===== config.mk =====
export PLATFORM = asap7
export DESIGN_NAME = ram_arbiter_flat
export DESIGN_NICKNAME = d
export VERILOG_FILES = /design/src/rtl/ram_arbiter_if.sv /design/src/rtl/ram_arbiter.sv /design/src/flat_wrapper.sv
export SDC_FILE = /design/constraint.sdc
export NUM_CORES = 1
export LEC_CHECK = 0
export BUFFER_PORTS_ARGS = -buffer_cell BUFx4_ASAP7_75t_R
export CORE_UTILIZATION = 46
export CORNER = WC
export DETAILED_ROUTE_END_ITERATION = 8
export HOLD_SLACK_MARGIN = 12.0
export PLACE_DENSITY = 0.78
export SETUP_SLACK_MARGIN = 50.0
export SYNTH_ARGS = -nofsm -noshare
export SYNTH_HDL_FRONTEND = slang
export SYNTH_SLANG_ARGS = --single-unit

===== constraint.sdc =====
# times in ps, capacitances in fF
create_clock -name clk -period 390 [get_ports clk]
set_clock_uncertainty 15 [all_clocks]
set_input_delay 58.5 -clock clk [delete_from_list [all_inputs] [get_ports clk]]
set_output_delay 58.5 -clock clk [all_outputs]
set_load 0.5 [all_outputs]

===== src/rtl/ram_arbiter_if.sv =====
// ram_arbiter_if: requester, RAM and status signals of the two-port RAM arbiter.
//   slave  modport - the arbiter: consumes req/we/addr/wdata and ram_dout,
//                    drives ack/rdata, ram_addr/ram_din/ram_we, busy, owner.
//   master modport - the environment (requesters plus RAM).
interface ram_arbiter_if;
   localparam int unsigned ADDR_W = 8;
   localparam int unsigned DATA_W = 16;

   // requester 0
   logic              req0;
   logic              we0;
   logic [ADDR_W-1:0] addr0;
   logic [DATA_W-1:0] wdata0;
   logic              ack0;
   logic [DATA_W-1:0] rdata0;

   // requester 1
   logic              req1;
   logic              we1;
   logic [ADDR_W-1:0] addr1;
   logic [DATA_W-1:0] wdata1;
   logic              ack1;
   logic [DATA_W-1:0] rdata1;

   // RAM side
   logic [ADDR_W-1:0] ram_addr;
   logic [DATA_W-1:0] ram_din;
   logic              ram_we;
   logic [DATA_W-1:0] ram_dout;

   // status
   logic              busy;
   logic              owner;

   modport slave (
      input  req0, we0, addr0, wdata0,
      input  req1, we1, addr1, wdata1,
      input  ram_dout,
      output ack0, rdata0, ack1, rdata1,
      output ram_addr, ram_din, ram_we,
      output busy, owner
   );

   modport master (
      output req0, we0, addr0, wdata0,
      output req1, we1, addr1, wdata1,
      output ram_dout,
      input  ack0, rdata0, ack1, rdata1,
      input  ram_addr, ram_din, ram_we,
      input  busy, owner
   );
endinterface


===== src/rtl/ram_arbiter.sv =====
// ram_arbiter: shares one single-port RAM between two requesters.
// Each grant runs IDLE -> SERVE -> RESP; the RAM is driven during SERVE, the
// owner's ack pulses during RESP and read data is captured at the SERVE->RESP edge.
// Ports:
//   clk    - rising-edge clock
//   rst_n  - synchronous active-low reset
//   bus    - ram_arbiter_if.slave (requester handshakes, RAM port, busy/owner)
// Build option:
//   RAM_ARB_FIXED_PRIO_EN - when defined, simultaneous requests always go to
//                           requester 0; otherwise ties alternate (round-robin).
module ram_arbiter (
   input  logic           clk,
   input  logic           rst_n,
   ram_arbiter_if.slave   bus
);
   localparam int unsigned ADDR_W = 8;
   localparam int unsigned DATA_W = 16;

   typedef enum logic [1:0] {
      IDLE  = 2'd0,
      SERVE = 2'd1,
      RESP  = 2'd2
   } state_t;

   typedef struct packed {
      logic              we;
      logic [ADDR_W-1:0] addr;
      logic [DATA_W-1:0] wdata;
   } req_t;

   state_t            state;
   logic              lat_we;
   logic              owner_q;
   logic              busy_q;
   logic              ack0_q;
   logic              ack1_q;
   logic [DATA_W-1:0] rdata0_q;
   logic [DATA_W-1:0] rdata1_q;
   logic [ADDR_W-1:0] ram_addr_q;
   logic [DATA_W-1:0] ram_din_q;
   logic              ram_we_q;

   logic              any_req_c;
   logic              grant_c;
   req_t              win_c;

   // Winner selection for the next IDLE->SERVE edge.
   always_comb begin
      any_req_c = bus.req0 | bus.req1;
      grant_c   = owner_q;
      if (bus.req0 && bus.req1) begin
`ifdef RAM_ARB_FIXED_PRIO_EN
         grant_c = 1'b0;
`else
         grant_c = ~owner_q;
`endif
      end else if (bus.req0) begin
         grant_c = 1'b0;
      end else if (bus.req1) begin
         grant_c = 1'b1;
      end
   end

   // Winner's request payload.
   always_comb begin
      if (grant_c) begin
         win_c = '{we: bus.we1, addr: bus.addr1, wdata: bus.wdata1};
      end else begin
         win_c = '{we: bus.we0, addr: bus.addr0, wdata: bus.wdata0};
      end
   end

   // FSM with registered outputs; ram_addr/ram_din double as the latched request.
   always_ff @(posedge clk) begin
      if (!rst_n) begin
         state      <= IDLE;
         lat_we     <= 1'b0;
         owner_q    <= 1'b1;
         busy_q     <= 1'b0;
         ack0_q     <= 1'b0;
         ack1_q     <= 1'b0;
         rdata0_q   <= '0;
         rdata1_q   <= '0;
         ram_addr_q <= '0;
         ram_din_q  <= '0;
         ram_we_q   <= 1'b0;
      end else begin
         case (state)
            IDLE: begin
               if (any_req_c) begin
                  state      <= SERVE;
                  busy_q     <= 1'b1;
                  owner_q    <= grant_c;
                  lat_we     <= win_c.we;
                  ram_addr_q <= win_c.addr;
                  ram_din_q  <= win_c.wdata;
                  ram_we_q   <= win_c.we;
               end
            end
            SERVE: begin
               state    <= RESP;
               ram_we_q <= 1'b0;
               if (owner_q) begin
                  ack1_q <= 1'b1;
               end else begin
                  ack0_q <= 1'b1;
               end
               // ram_dout is combinational on ram_addr, valid during SERVE.
               if (!lat_we) begin
                  if (owner_q) begin
                     rdata1_q <= bus.ram_dout;
                  end else begin
                     rdata0_q <= bus.ram_dout;
                  end
               end
            end
            RESP: begin
               state  <= IDLE;
               ack0_q <= 1'b0;
               ack1_q <= 1'b0;
               busy_q <= 1'b0;
            end
            default: begin
               state    <= IDLE;
               ack0_q   <= 1'b0;
               ack1_q   <= 1'b0;
               busy_q   <= 1'b0;
               ram_we_q <= 1'b0;
            end
         endcase
      end
   end

   assign bus.ack0     = ack0_q;
   assign bus.ack1     = ack1_q;
   assign bus.rdata0   = rdata0_q;
   assign bus.rdata1   = rdata1_q;
   assign bus.ram_addr = ram_addr_q;
   assign bus.ram_din  = ram_din_q;
   assign bus.ram_we   = ram_we_q;
   assign bus.busy     = busy_q;
   assign bus.owner    = owner_q;

endmodule

===== src/flat_wrapper.sv =====
// flat-port wrapper written by rule: the top's interface ports become plain ports
module ram_arbiter_flat 
  (clk, rst_n, bus_req0, bus_we0, bus_addr0, bus_wdata0, bus_req1, bus_we1, bus_addr1, bus_wdata1, bus_ram_dout, bus_ack0, bus_rdata0, bus_ack1, bus_rdata1, bus_ram_addr, bus_ram_din, bus_ram_we, bus_busy, bus_owner);
  ram_arbiter_if bus_i ();
  input  logic clk;
  input  logic rst_n;
  input wire logic [$bits(bus_i.req0)-1:0] bus_req0;
  input wire logic [$bits(bus_i.we0)-1:0] bus_we0;
  input wire logic [$bits(bus_i.addr0)-1:0] bus_addr0;
  input wire logic [$bits(bus_i.wdata0)-1:0] bus_wdata0;
  input wire logic [$bits(bus_i.req1)-1:0] bus_req1;
  input wire logic [$bits(bus_i.we1)-1:0] bus_we1;
  input wire logic [$bits(bus_i.addr1)-1:0] bus_addr1;
  input wire logic [$bits(bus_i.wdata1)-1:0] bus_wdata1;
  input wire logic [$bits(bus_i.ram_dout)-1:0] bus_ram_dout;
  output wire logic [$bits(bus_i.ack0)-1:0] bus_ack0;
  output wire logic [$bits(bus_i.rdata0)-1:0] bus_rdata0;
  output wire logic [$bits(bus_i.ack1)-1:0] bus_ack1;
  output wire logic [$bits(bus_i.rdata1)-1:0] bus_rdata1;
  output wire logic [$bits(bus_i.ram_addr)-1:0] bus_ram_addr;
  output wire logic [$bits(bus_i.ram_din)-1:0] bus_ram_din;
  output wire logic [$bits(bus_i.ram_we)-1:0] bus_ram_we;
  output wire logic [$bits(bus_i.busy)-1:0] bus_busy;
  output wire logic [$bits(bus_i.owner)-1:0] bus_owner;
  assign bus_i.req0 = bus_req0;
  assign bus_i.we0 = bus_we0;
  assign bus_i.addr0 = bus_addr0;
  assign bus_i.wdata0 = bus_wdata0;
  assign bus_i.req1 = bus_req1;
  assign bus_i.we1 = bus_we1;
  assign bus_i.addr1 = bus_addr1;
  assign bus_i.wdata1 = bus_wdata1;
  assign bus_i.ram_dout = bus_ram_dout;
  assign bus_ack0 = bus_i.ack0;
  assign bus_rdata0 = bus_i.rdata0;
  assign bus_ack1 = bus_i.ack1;
  assign bus_rdata1 = bus_i.rdata1;
  assign bus_ram_addr = bus_i.ram_addr;
  assign bus_ram_din = bus_i.ram_din;
  assign bus_ram_we = bus_i.ram_we;
  assign bus_busy = bus_i.busy;
  assign bus_owner = bus_i.owner;
  ram_arbiter u_core (.clk(clk), .rst_n(rst_n), .bus(bus_i));
endmodule

==> results of run 1 <==
[cells in the mapped netlist]
| library cell | instances |
|---|---|
| OR4x1 | 1 |
| NOR2x1 | 1 |
| OR2x2 | 14 |
| BUFx2 | 43 |
| INVx1 | 63 |
| BUFx3 | 1 |
| OR4x2 | 1 |
| AND4x1 | 1 |
| AND2x2 | 3 |
| AND4x2 | 1 |
| INVx4 | 1 |
| AND3x1 | 29 |
| NAND2x2 | 1 |
| BUFx6f | 12 |
| OAI21x1 | 2 |
| AO21x1 | 29 |
| DFFHQNx1 | 64 |
| NAND2x1 | 18 |
| OA21x2 | 51 |
| OA211x2 | 32 |
| OR2x4 | 3 |
[per-stage QoR]
stage	worst slack (ps)	power, mW
floorplan	12.0	0.261
CTS	18.1	0.391
global placement	14.5	0.294
finish	16.8	0.393
detailed placement	12.5	0.294
global route	8.77	0.405
[what timing repair did]
| action | CTS | global route |
|---|---|---|
| gates resized for setup | 18 | 0 |
| hold buffers | 20 | 18 |
| pin swaps | 5 | 2 |
| endpoints found under the hold margin | 20 | 16 |
| endpoints found under the setup margin | 61 | 62 |
| gates cloned | 4 | 1 |
| setup buffers | 8 | 3 |
[flip-flops by register name, indices dropped and copies added, names as in the netlist]
| register | cells |
|---|---|
| u_core.bus.ram_din | 16 |
| u_core.bus.rdata0 | 16 |
| u_core.bus.rdata1 | 16 |
| u_core.bus.ram_addr | 8 |
| u_core.state | 2 |
| u_core.bus.ack0 | 1 |
| u_core.bus.ack1 | 1 |
| u_core.bus.busy | 1 |
| u_core.bus.owner | 1 |
| u_core.bus.ram_we | 1 |
| u_core.lat_we | 1 |
[worst max-delay path, stage by stage (launching register included)]
cell and delay [ps]:
DFFHQNx2 108, BUFx3 38, OR4x1 74, BUFx10 54
NAND2x1 19, OA211x2 41
[per-layer routing]
metal / vias up / GRT usage (%) / wire (µm)
M1: 1475 / - / -
M2: 1904 / 18.8 / 389
M3: 250 / 17.4 / 493
M4: 56 / 5.50 / 142
M5: 0 / 3.61 / 47
M6: 0 / 0 / 0
M7: - / 0 / 0
[cell type report]
cell class / count / area [µm²]
clock buffer: 13 / 1.17
fill: 492 / 33.0
clock inverter: 2 / 0.146
timing repair buffer: 189 / 18.4
tap: 72 / 2.10
sequential: 64 / 18.7
inverter: 64 / 2.86
multi-input combinational: 190 / 19.1
[worst paths after layout]
kind / startpoint / end / slack, ps / cells after the start
worst max-delay path: u_core.bus.owner / u_core.bus.rdata1[13] / 17 / 5
worst min-delay path: bus_addr1[2] / u_core.bus.ram_addr[2] / 19 / 3
worst max register to register: u_core.bus.owner / u_core.bus.rdata1[13] / 17 / 5
worst min register to register: u_core.bus.rdata0[15] / u_core.bus.rdata0[15] / 99 / 2
[kinds of logic (layout without fill, tap and decap cells)]
logic type / count (synthesis) / in the layout / synth area share [%]
AND/OR/NAND/NOR: 73 / 76 / 14.8
AO/OA/AOI/OAI: 114 / 114 / 26.1
flip-flops: 64 / 64 / 41.7
buffers and inverters: 120 / 268 / 17.4
[power groups by stage]
| stage | logic [mW] | registers (mW) | clock network (mW) |
|---|---|---|---|
| 2_1_floorplan | 0.0750 | 0.186 | 0 |
| 3_3_place_gp | 0.108 | 0.186 | 0 |
| 3_5_place_dp | 0.108 | 0.186 | 0 |
| 4_1_cts | 0.120 | 0.180 | 0.0910 |
| 5_1_grt | 0.130 | 0.180 | 0.0955 |
| 6_report | 0.124 | 0.179 | 0.0899 |
==> flow_summary.toml, run 1 <==
[pwr]
intPower_mw = 0.288
p_switching_mw = 0.104
ir_drop_v = 0.00239
swShare_pct = 26.5
seq_power_share_pct = 45.6
pwr-share-comb_pct = 31.5
p_leak_nw = 914
clkPwrFrac_pct = 22.9
power.density_nw_per_um2 = 6290

[final_layout]
syn2layout_area_growth_pct = 39.6
final_util_pct = 65.5
mostFrequentLayoutCell = "BUFx4"
nets = 588
final_cell_mix = "130 x BUFx4, 63 x DFFHQNx1, 62 x INVx1"
drive_gt1_share_pct = 61.3
stdcell_area_um2 = 62.5
instances_no_fill = 594
diodes = 0

[critical_path]
cp_max_fo = 8
path_class = "reg -> reg"
worstPathArrival_ps = 428
worstPathRequired_ps = 445
cp-end-kind = "flip-flop"
startpoint_type = "flip-flop"

[yosys]
avgSynthCellArea_um2 = 0.121
synth_top_area_share_pct = 41.7
synthCells = 371
syn_area_um2 = 44.8
ys_seq_area_share_pct = 41.7
synth-seq-cells = 64
syn-num-nets = 441
synth_area_leaders = "DFFHQNx1 42%, OA21x2 12%, OA211x2 8.3%"
synth.distinct_cells = 21
yosysWarnings = 1
yosysTopAreaCell = "DFFHQNx1"

[global_routing]
overflow = 0
grt_first_pass_wirelength_um = 1630
grt_pass1_vias = 3468
grt.total_usage_pct = 9.17
grt_max_degree = 65

[die]
die-width_um = 11.9
die_area_um2 = 141
start_util_pct = 46.9
rows = 36
num_io_pins = 131
die_y_um = 11.9
core_um2 = 95.5

[timing]
period_share_pct = 95.7
max_freq_mhz = 2680
finalSetupTns_ps = 0
rsz0062_at_grt = "true"
finalHoldViolations = 0
setup_viol = 0
layout_min_cycle_time_ps = 373
relSlewSlack_pct = 47.8
drv_slew = 0
fin_hold_ws_ps = 19.4
worst_slew_pin_slew_ps = 167

[clock_tree]
cts_buffers = 9
clk_latency_ps = 94
cts_max_level = 3
cts_root_buf = "BUFx2"
cts_num_sinks = 64
cts_tree = "done"
cts_buffer_depth = 2
clk_pin_slew_ps = 51

[job]
max_cap_viol_count = 0

[place]
dp.cells = 525
dpl.hpwl_um = 683
io_buffers = 130
post_dp_cell_area_um2 = 56.0
gp_congestion = 0.517

[run_status]
status = "completed"

[route]
vias_per_cell = 6.20
first_pass_iters = 4
dr_total_vias = 3685
drt-initial-drc-count = 73
wire_per_inst_um = 1.81
totalWireLength_um = 1070
final_antenna_net_count = 0
drc = 0

[worst_hold_path]
min_path_type = "in -> reg"
No activity file was read; power rests on OpenSTA's default activity.
==> run 2, diff against run 1 <==
- BUFFER_PORTS_ARGS: -buffer_cell BUFx4_ASAP7_75t_R -> default
- CORE_UTILIZATION: 46 -> 55
- DONT_BUFFER_PORTS: default -> 1
- PLACE_DENSITY: 0.78 -> 0.76
- TNS_END_PERCENT: default -> 100
==> run 2 against run 1 <==
  * Cell area is 9.0% lower
  * Setup slack worse by 7.8 ps
  * Worst hold slack better by 1.1 ps
  * Wire length is 4.0% higher
  * First-iteration DRC count is 49% higher
  * Register-to-register slack worse by 8 ps
  * Sequential share of layout area is 3.0 points higher
  * Combinational power is 19% lower
  * Die area is 14% lower
  * Global-route usage hardly changed
  * Count of clock-buffer cells in the layout is 3 higher
  * Largest power group unchanged
==> flow_summary.toml, run 2 (same netlist as run 1, synthesis figures left out) <==
[pwr]
power.density_nw_per_um2 = 7590
ir_drop_v = 0.00302
p_leak_nw = 731
p_total_mw = 0.432

[route]
drc = 0
totalWireLength_um = 1120
dr_total_vias = 3698
drt-initial-drc-count = 109
wire_per_inst_um = 2.03
vias_per_cell = 6.72
final_antenna_net_count = 0
first_pass_iters = 4

[clock_tree]
cts_root_buf = "BUFx2"
clk_latency_ps = 95
cts_buffer_depth = 2
cts_num_sinks = 64
cts_max_level = 3
cts_tree = "done"
clk_pin_slew_ps = 56
cts_buffers = 9

[global_routing]
grt_max_degree = 65
grt_pass1_vias = 2939
overflow = 0
grt.total_usage_pct = 9.13
grt_first_pass_wirelength_um = 1420

[die]
die-width_um = 11.0
start_util_pct = 56.1
rows = 33
die_area_um2 = 122
die_y_um = 11.0
num_io_pins = 131
core_um2 = 79.9

[timing]
setup_viol = 0
finalHoldViolations = 0
max_freq_mhz = 2620
finalSetupTns_ps = 0
relSlewSlack_pct = 60.9
drv_slew = 0
layout_min_cycle_time_ps = 381
period_share_pct = 97.7
rsz0062_at_grt = "true"
worst_slew_pin_slew_ps = 125

[final_layout]
syn2layout_area_growth_pct = 27.0
drive_gt1_share_pct = 59.1
diodes = 0
final_cell_mix = "146 x BUFx2, 63 x DFFHQNx1, 61 x INVx1"
nets = 549
mostFrequentLayoutCell = "BUFx2"
final_util_pct = 71.2

[critical_path]
worstPathArrival_ps = 441
path_class = "reg -> reg"
startpoint_type = "flip-flop"
worstPathRequired_ps = 450
cp_max_fo = 10
cp-end-kind = "flip-flop"

[run_status]
status = "completed"

[job]
max_cap_viol_count = 0

[worst_hold_path]
min_path_type = "in -> reg"

[place]
gp_congestion = 0.570
dpl.hpwl_um = 598
io_buffers = 0
==> run 2: cell types whose count changed in the layout (fill, tap and decap cells not counted), moves of 2 or more <==
cell and change:
BUFx6f +3, NAND2x1 -3, BUFx4 -130, INVx3 -2, BUFx24 +2, BUFx10 +3, BUFx2 +89
==> run 2: critical path, stage by stage, from the launching register on <==
cell	delay, ps
DFFHQNx2	120
OR2x2	60
BUFx2	58
AND3x1	49
AO21x1	28
OA21x2	31
==> run 2: through the flow <==
step	setup slack (ps)	instance area, µm²	std cells	hold slack [ps]
after floorplan	12.0	45.5	371	86.3
after global placement	14.4	43.1	393	40.8
after detailed placement	12.6	43.1	393	41.4
after CTS	13.2	49.3	451	-71.6
after global routing	3.44	56.9	550	11.4
final	8.96	56.9	550	20.5
==> run 2: final cells by class <==
| type | instances | area, µm² |
|---|---|---|
| Clock buffer | 16 | 2.46 |
| Fill cell | 339 | 23.0 |
| Inverter | 64 | 2.87 |
| Multi-Input combinational cell | 188 | 18.9 |
| Sequential cell | 64 | 18.7 |
| Tap cell | 66 | 1.92 |
| Timing Repair Buffer | 152 | 12.1 |
==> run 2: what timing repair did <==
item                                    CTS  global route
gates cloned                              4             0
hold endpoints to repair                 64            59
gates resized for setup                  15             7
setup buffers                             5             1
hold buffers                             33            98
pin swaps                                 7             4
endpoints found under the setup margin   59            60
==> run 2: routing by layer <==
metal | wire [µm] | vias to the layer above | part of all wire (%) | GRT usage, %
M1 | - | 1398 | - | -
M2 | 371 | 1912 | 33 | 18.9
M3 | 528 | 324 | 47 | 16.8
M4 | 161 | 64 | 14 | 5.32
M5 | 54 | 0 | 4.8 | 4.20
M6 | 0 | 0 | 0 | 0
M7 | 0 | - | 0 | 0
==> run 2: worst paths after layout <==
kind / from / end / slack [ps] / cells after the start
max: u_core.bus.owner / u_core.bus.ram_din[3] / 9 / 5
min: rst_n / u_core.state[0] / 20 / 4
max reg2reg: u_core.bus.owner / u_core.bus.ram_din[3] / 9 / 5
min reg2reg: u_core.bus.rdata0[3] / u_core.bus.rdata0[3] / 100 / 2
==> run 2: where the power goes <==
group	switching, mW	internal [mW]	total (mW)
Clock	0.0554	0.0954	0.151
Combinational	0.0436	0.0564	0.100
Sequential	0.00696	0.173	0.180
Total	0.106	0.325	0.432
==> run 3, diff against run 2 <==
- CORE_UTILIZATION: 55 -> 57
- PLACE_DENSITY: 0.76 -> 0.78
==> run 3 against run 2 <==
  * The run now ends with hold timing unresolved
  * Register-to-register slack hardly changed
  * Largest power group unchanged
  * Critical endpoint is now u_core.bus.rdata0[15]
  * Non-clock buffer count is 94 lower
  * Power is 9.1% lower
  * Maximum frequency is 0.34% higher
  * Global-route usage is 0.30 points lower
  * Setup slack better by 1.3 ps
  * Count of clock-buffer cells in the layout is 2 lower
  * Worst hold slack worse by 86 ps
  * Die area is 2.9% lower
  * Sequential power hardly changed
==> flow_summary.toml, run 3 (same netlist as run 1, synthesis figures left out) <==
[run_status]
status = "finished with violations"
violations = "hold timing"

[route]
final_antenna_net_count = 0
route.m3.wl_um = 377
first_pass_iters = 4
drc = 0
vias_per_cell = 6.81
m2Wirelength_um = 305
wire_per_inst_um = 1.93
drt-initial-drc-count = 89
dr_total_vias = 3083
route.m4.wl_um = 131
totalWireLength_um = 874

[pwr]
ir_drop_v = 0.00256
p_leak_nw = 631
power.density_nw_per_um2 = 7920

[final_layout]
nets = 454
final_cell_mix = "63 x DFFHQNx1, 62 x INVx1, 54 x BUFx2"
stdcell_area_um2 = 49.5
mostFrequentLayoutCell = "DFFHQNx1"
final_util_pct = 65.1
instances_no_fill = 453
diodes = 0
syn2layout_area_growth_pct = 10.5
nFillCells = 384
drive_gt1_share_pct = 48.8

[worst_hold_path]
hold_path_depth = 1
hold_end = "u_core.bus.owner"
min_path_type = "in -> reg"
hold_start = "rst_n"

[timing]
setup_slack_ps = 10.3
fin_hold_ws_ps = -65.6
setup_viol = 0
period_share_pct = 97.4
drv_slew = 0
relSlewSlack_pct = 69.5
finalHoldViolations = 59
max_freq_mhz = 2630
rsz0062_at_grt = "true"
layout_min_cycle_time_ps = 380
finalSetupTns_ps = 0
worst_slew_pin_slew_ps = 97.6

[critical_path]
path_cells = "INVx4, OR4x2, BUFx6f, OR2x2, OA211x2"
timing.rr.start = "u_core.bus.owner"
r2r_cells = 5
cpPeakStageDelay_ps = 124
worstPathArrival_ps = 452
path_delay_family = "flip-flops"
startpoint_type = "flip-flop"
crit_slowest_cell = "DFFHQNx2"
critPathBufInv = 2
cp-startpoint = "u_core.bus.owner"
cp_max_fo = 11
path_class = "reg -> reg"
cp-end-kind = "flip-flop"
rr_endpoint = "u_core.bus.rdata0[15]"
r2r_slack_ps = 10
worstPathRequired_ps = 462

[global_routing]
grt.total_usage_pct = 8.84
grt_pass1_vias = 2872
grt_max_degree = 65
overflow = 0
grt_first_pass_wirelength_um = 1360

[clock_tree]
cts_tree = "done"
clk_pin_slew_ps = 54
clk_latency_ps = 94
cts_max_level = 3
cts_num_sinks = 64
cts_buffers = 9
cts_root_buf = "BUFx2"
cts_buffer_depth = 2

[die]
core_um2 = 76.0
num_io_pins = 131
die_area_um2 = 118
die-width_um = 10.9
rows = 32
start_util_pct = 58.9
die_y_um = 10.9

[place]
dpl.hpwl_um = 592
io_buffers = 0
gp_congestion = 0.558
dp.cells = 389
post_dp_cell_area_um2 = 42.7
place_ws_ps = 10.9

[job]
max_cap_viol_count = 0
==> run 3: final cells by class <==
type / count / area, µm² / area share (%)
clock buffer: 14 / 1.92 / 3.89
clock inverter: 2 / 0.146 / 0.294
inverter: 64 / 2.86 / 5.77
multi-input combinational: 187 / 18.9 / 38.2
sequential: 64 / 18.7 / 37.7
tap: 64 / 1.87 / 3.77
timing repair buffer: 58 / 5.15 / 10.4
==> run 3: per-stage QoR <==
step	power, mW	hold slack (ps)
final	0.392	-65.6
after global routing	0.403	-80.8
after CTS	0.390	-74.6
after detailed placement	0.256	41.1
after global placement	0.255	41.0
after floorplan	0.261	86.3
==> run 3: per-layer routing <==
metal  up-vias  GRT usage [%]  share of wire (%)
M6           0              0                  0
M7           -              0                  0
M3         265           16.1                 43
M5           0           4.17                6.8
M2        1546           17.5                 35
M1        1205              -                  -
M4          67           5.98                 15
==> run 3: repair_timing <==
action,in CTS,in global routing
pin swaps,13,3
setup buffers,6,2
hold buffers,33,4
resized for setup,16,9
hold endpoints to repair,64,59
endpoints found under the setup margin,60,59
gates cloned,3,0
==> run 3: worst max path at each step <==
stage	cells after the start	slack (ps)	endpoint
floorplan	6	12	u_core.bus.rdata0[10]
global placement	4	17	u_core.bus.rdata0[0]
detailed placement	5	11	u_core.lat_we
CTS	5	10	u_core.bus.rdata0[15]
global route	5	1	u_core.bus.rdata0[15]
finish	5	10	u_core.bus.rdata0[15]
==> run 3: where the power goes <==
part,total [mW],switching [mW],internal (mW)
logic,0.0828,0.0356,0.0467
registers,0.180,0.00676,0.173
clock network,0.129,0.0554,0.0739
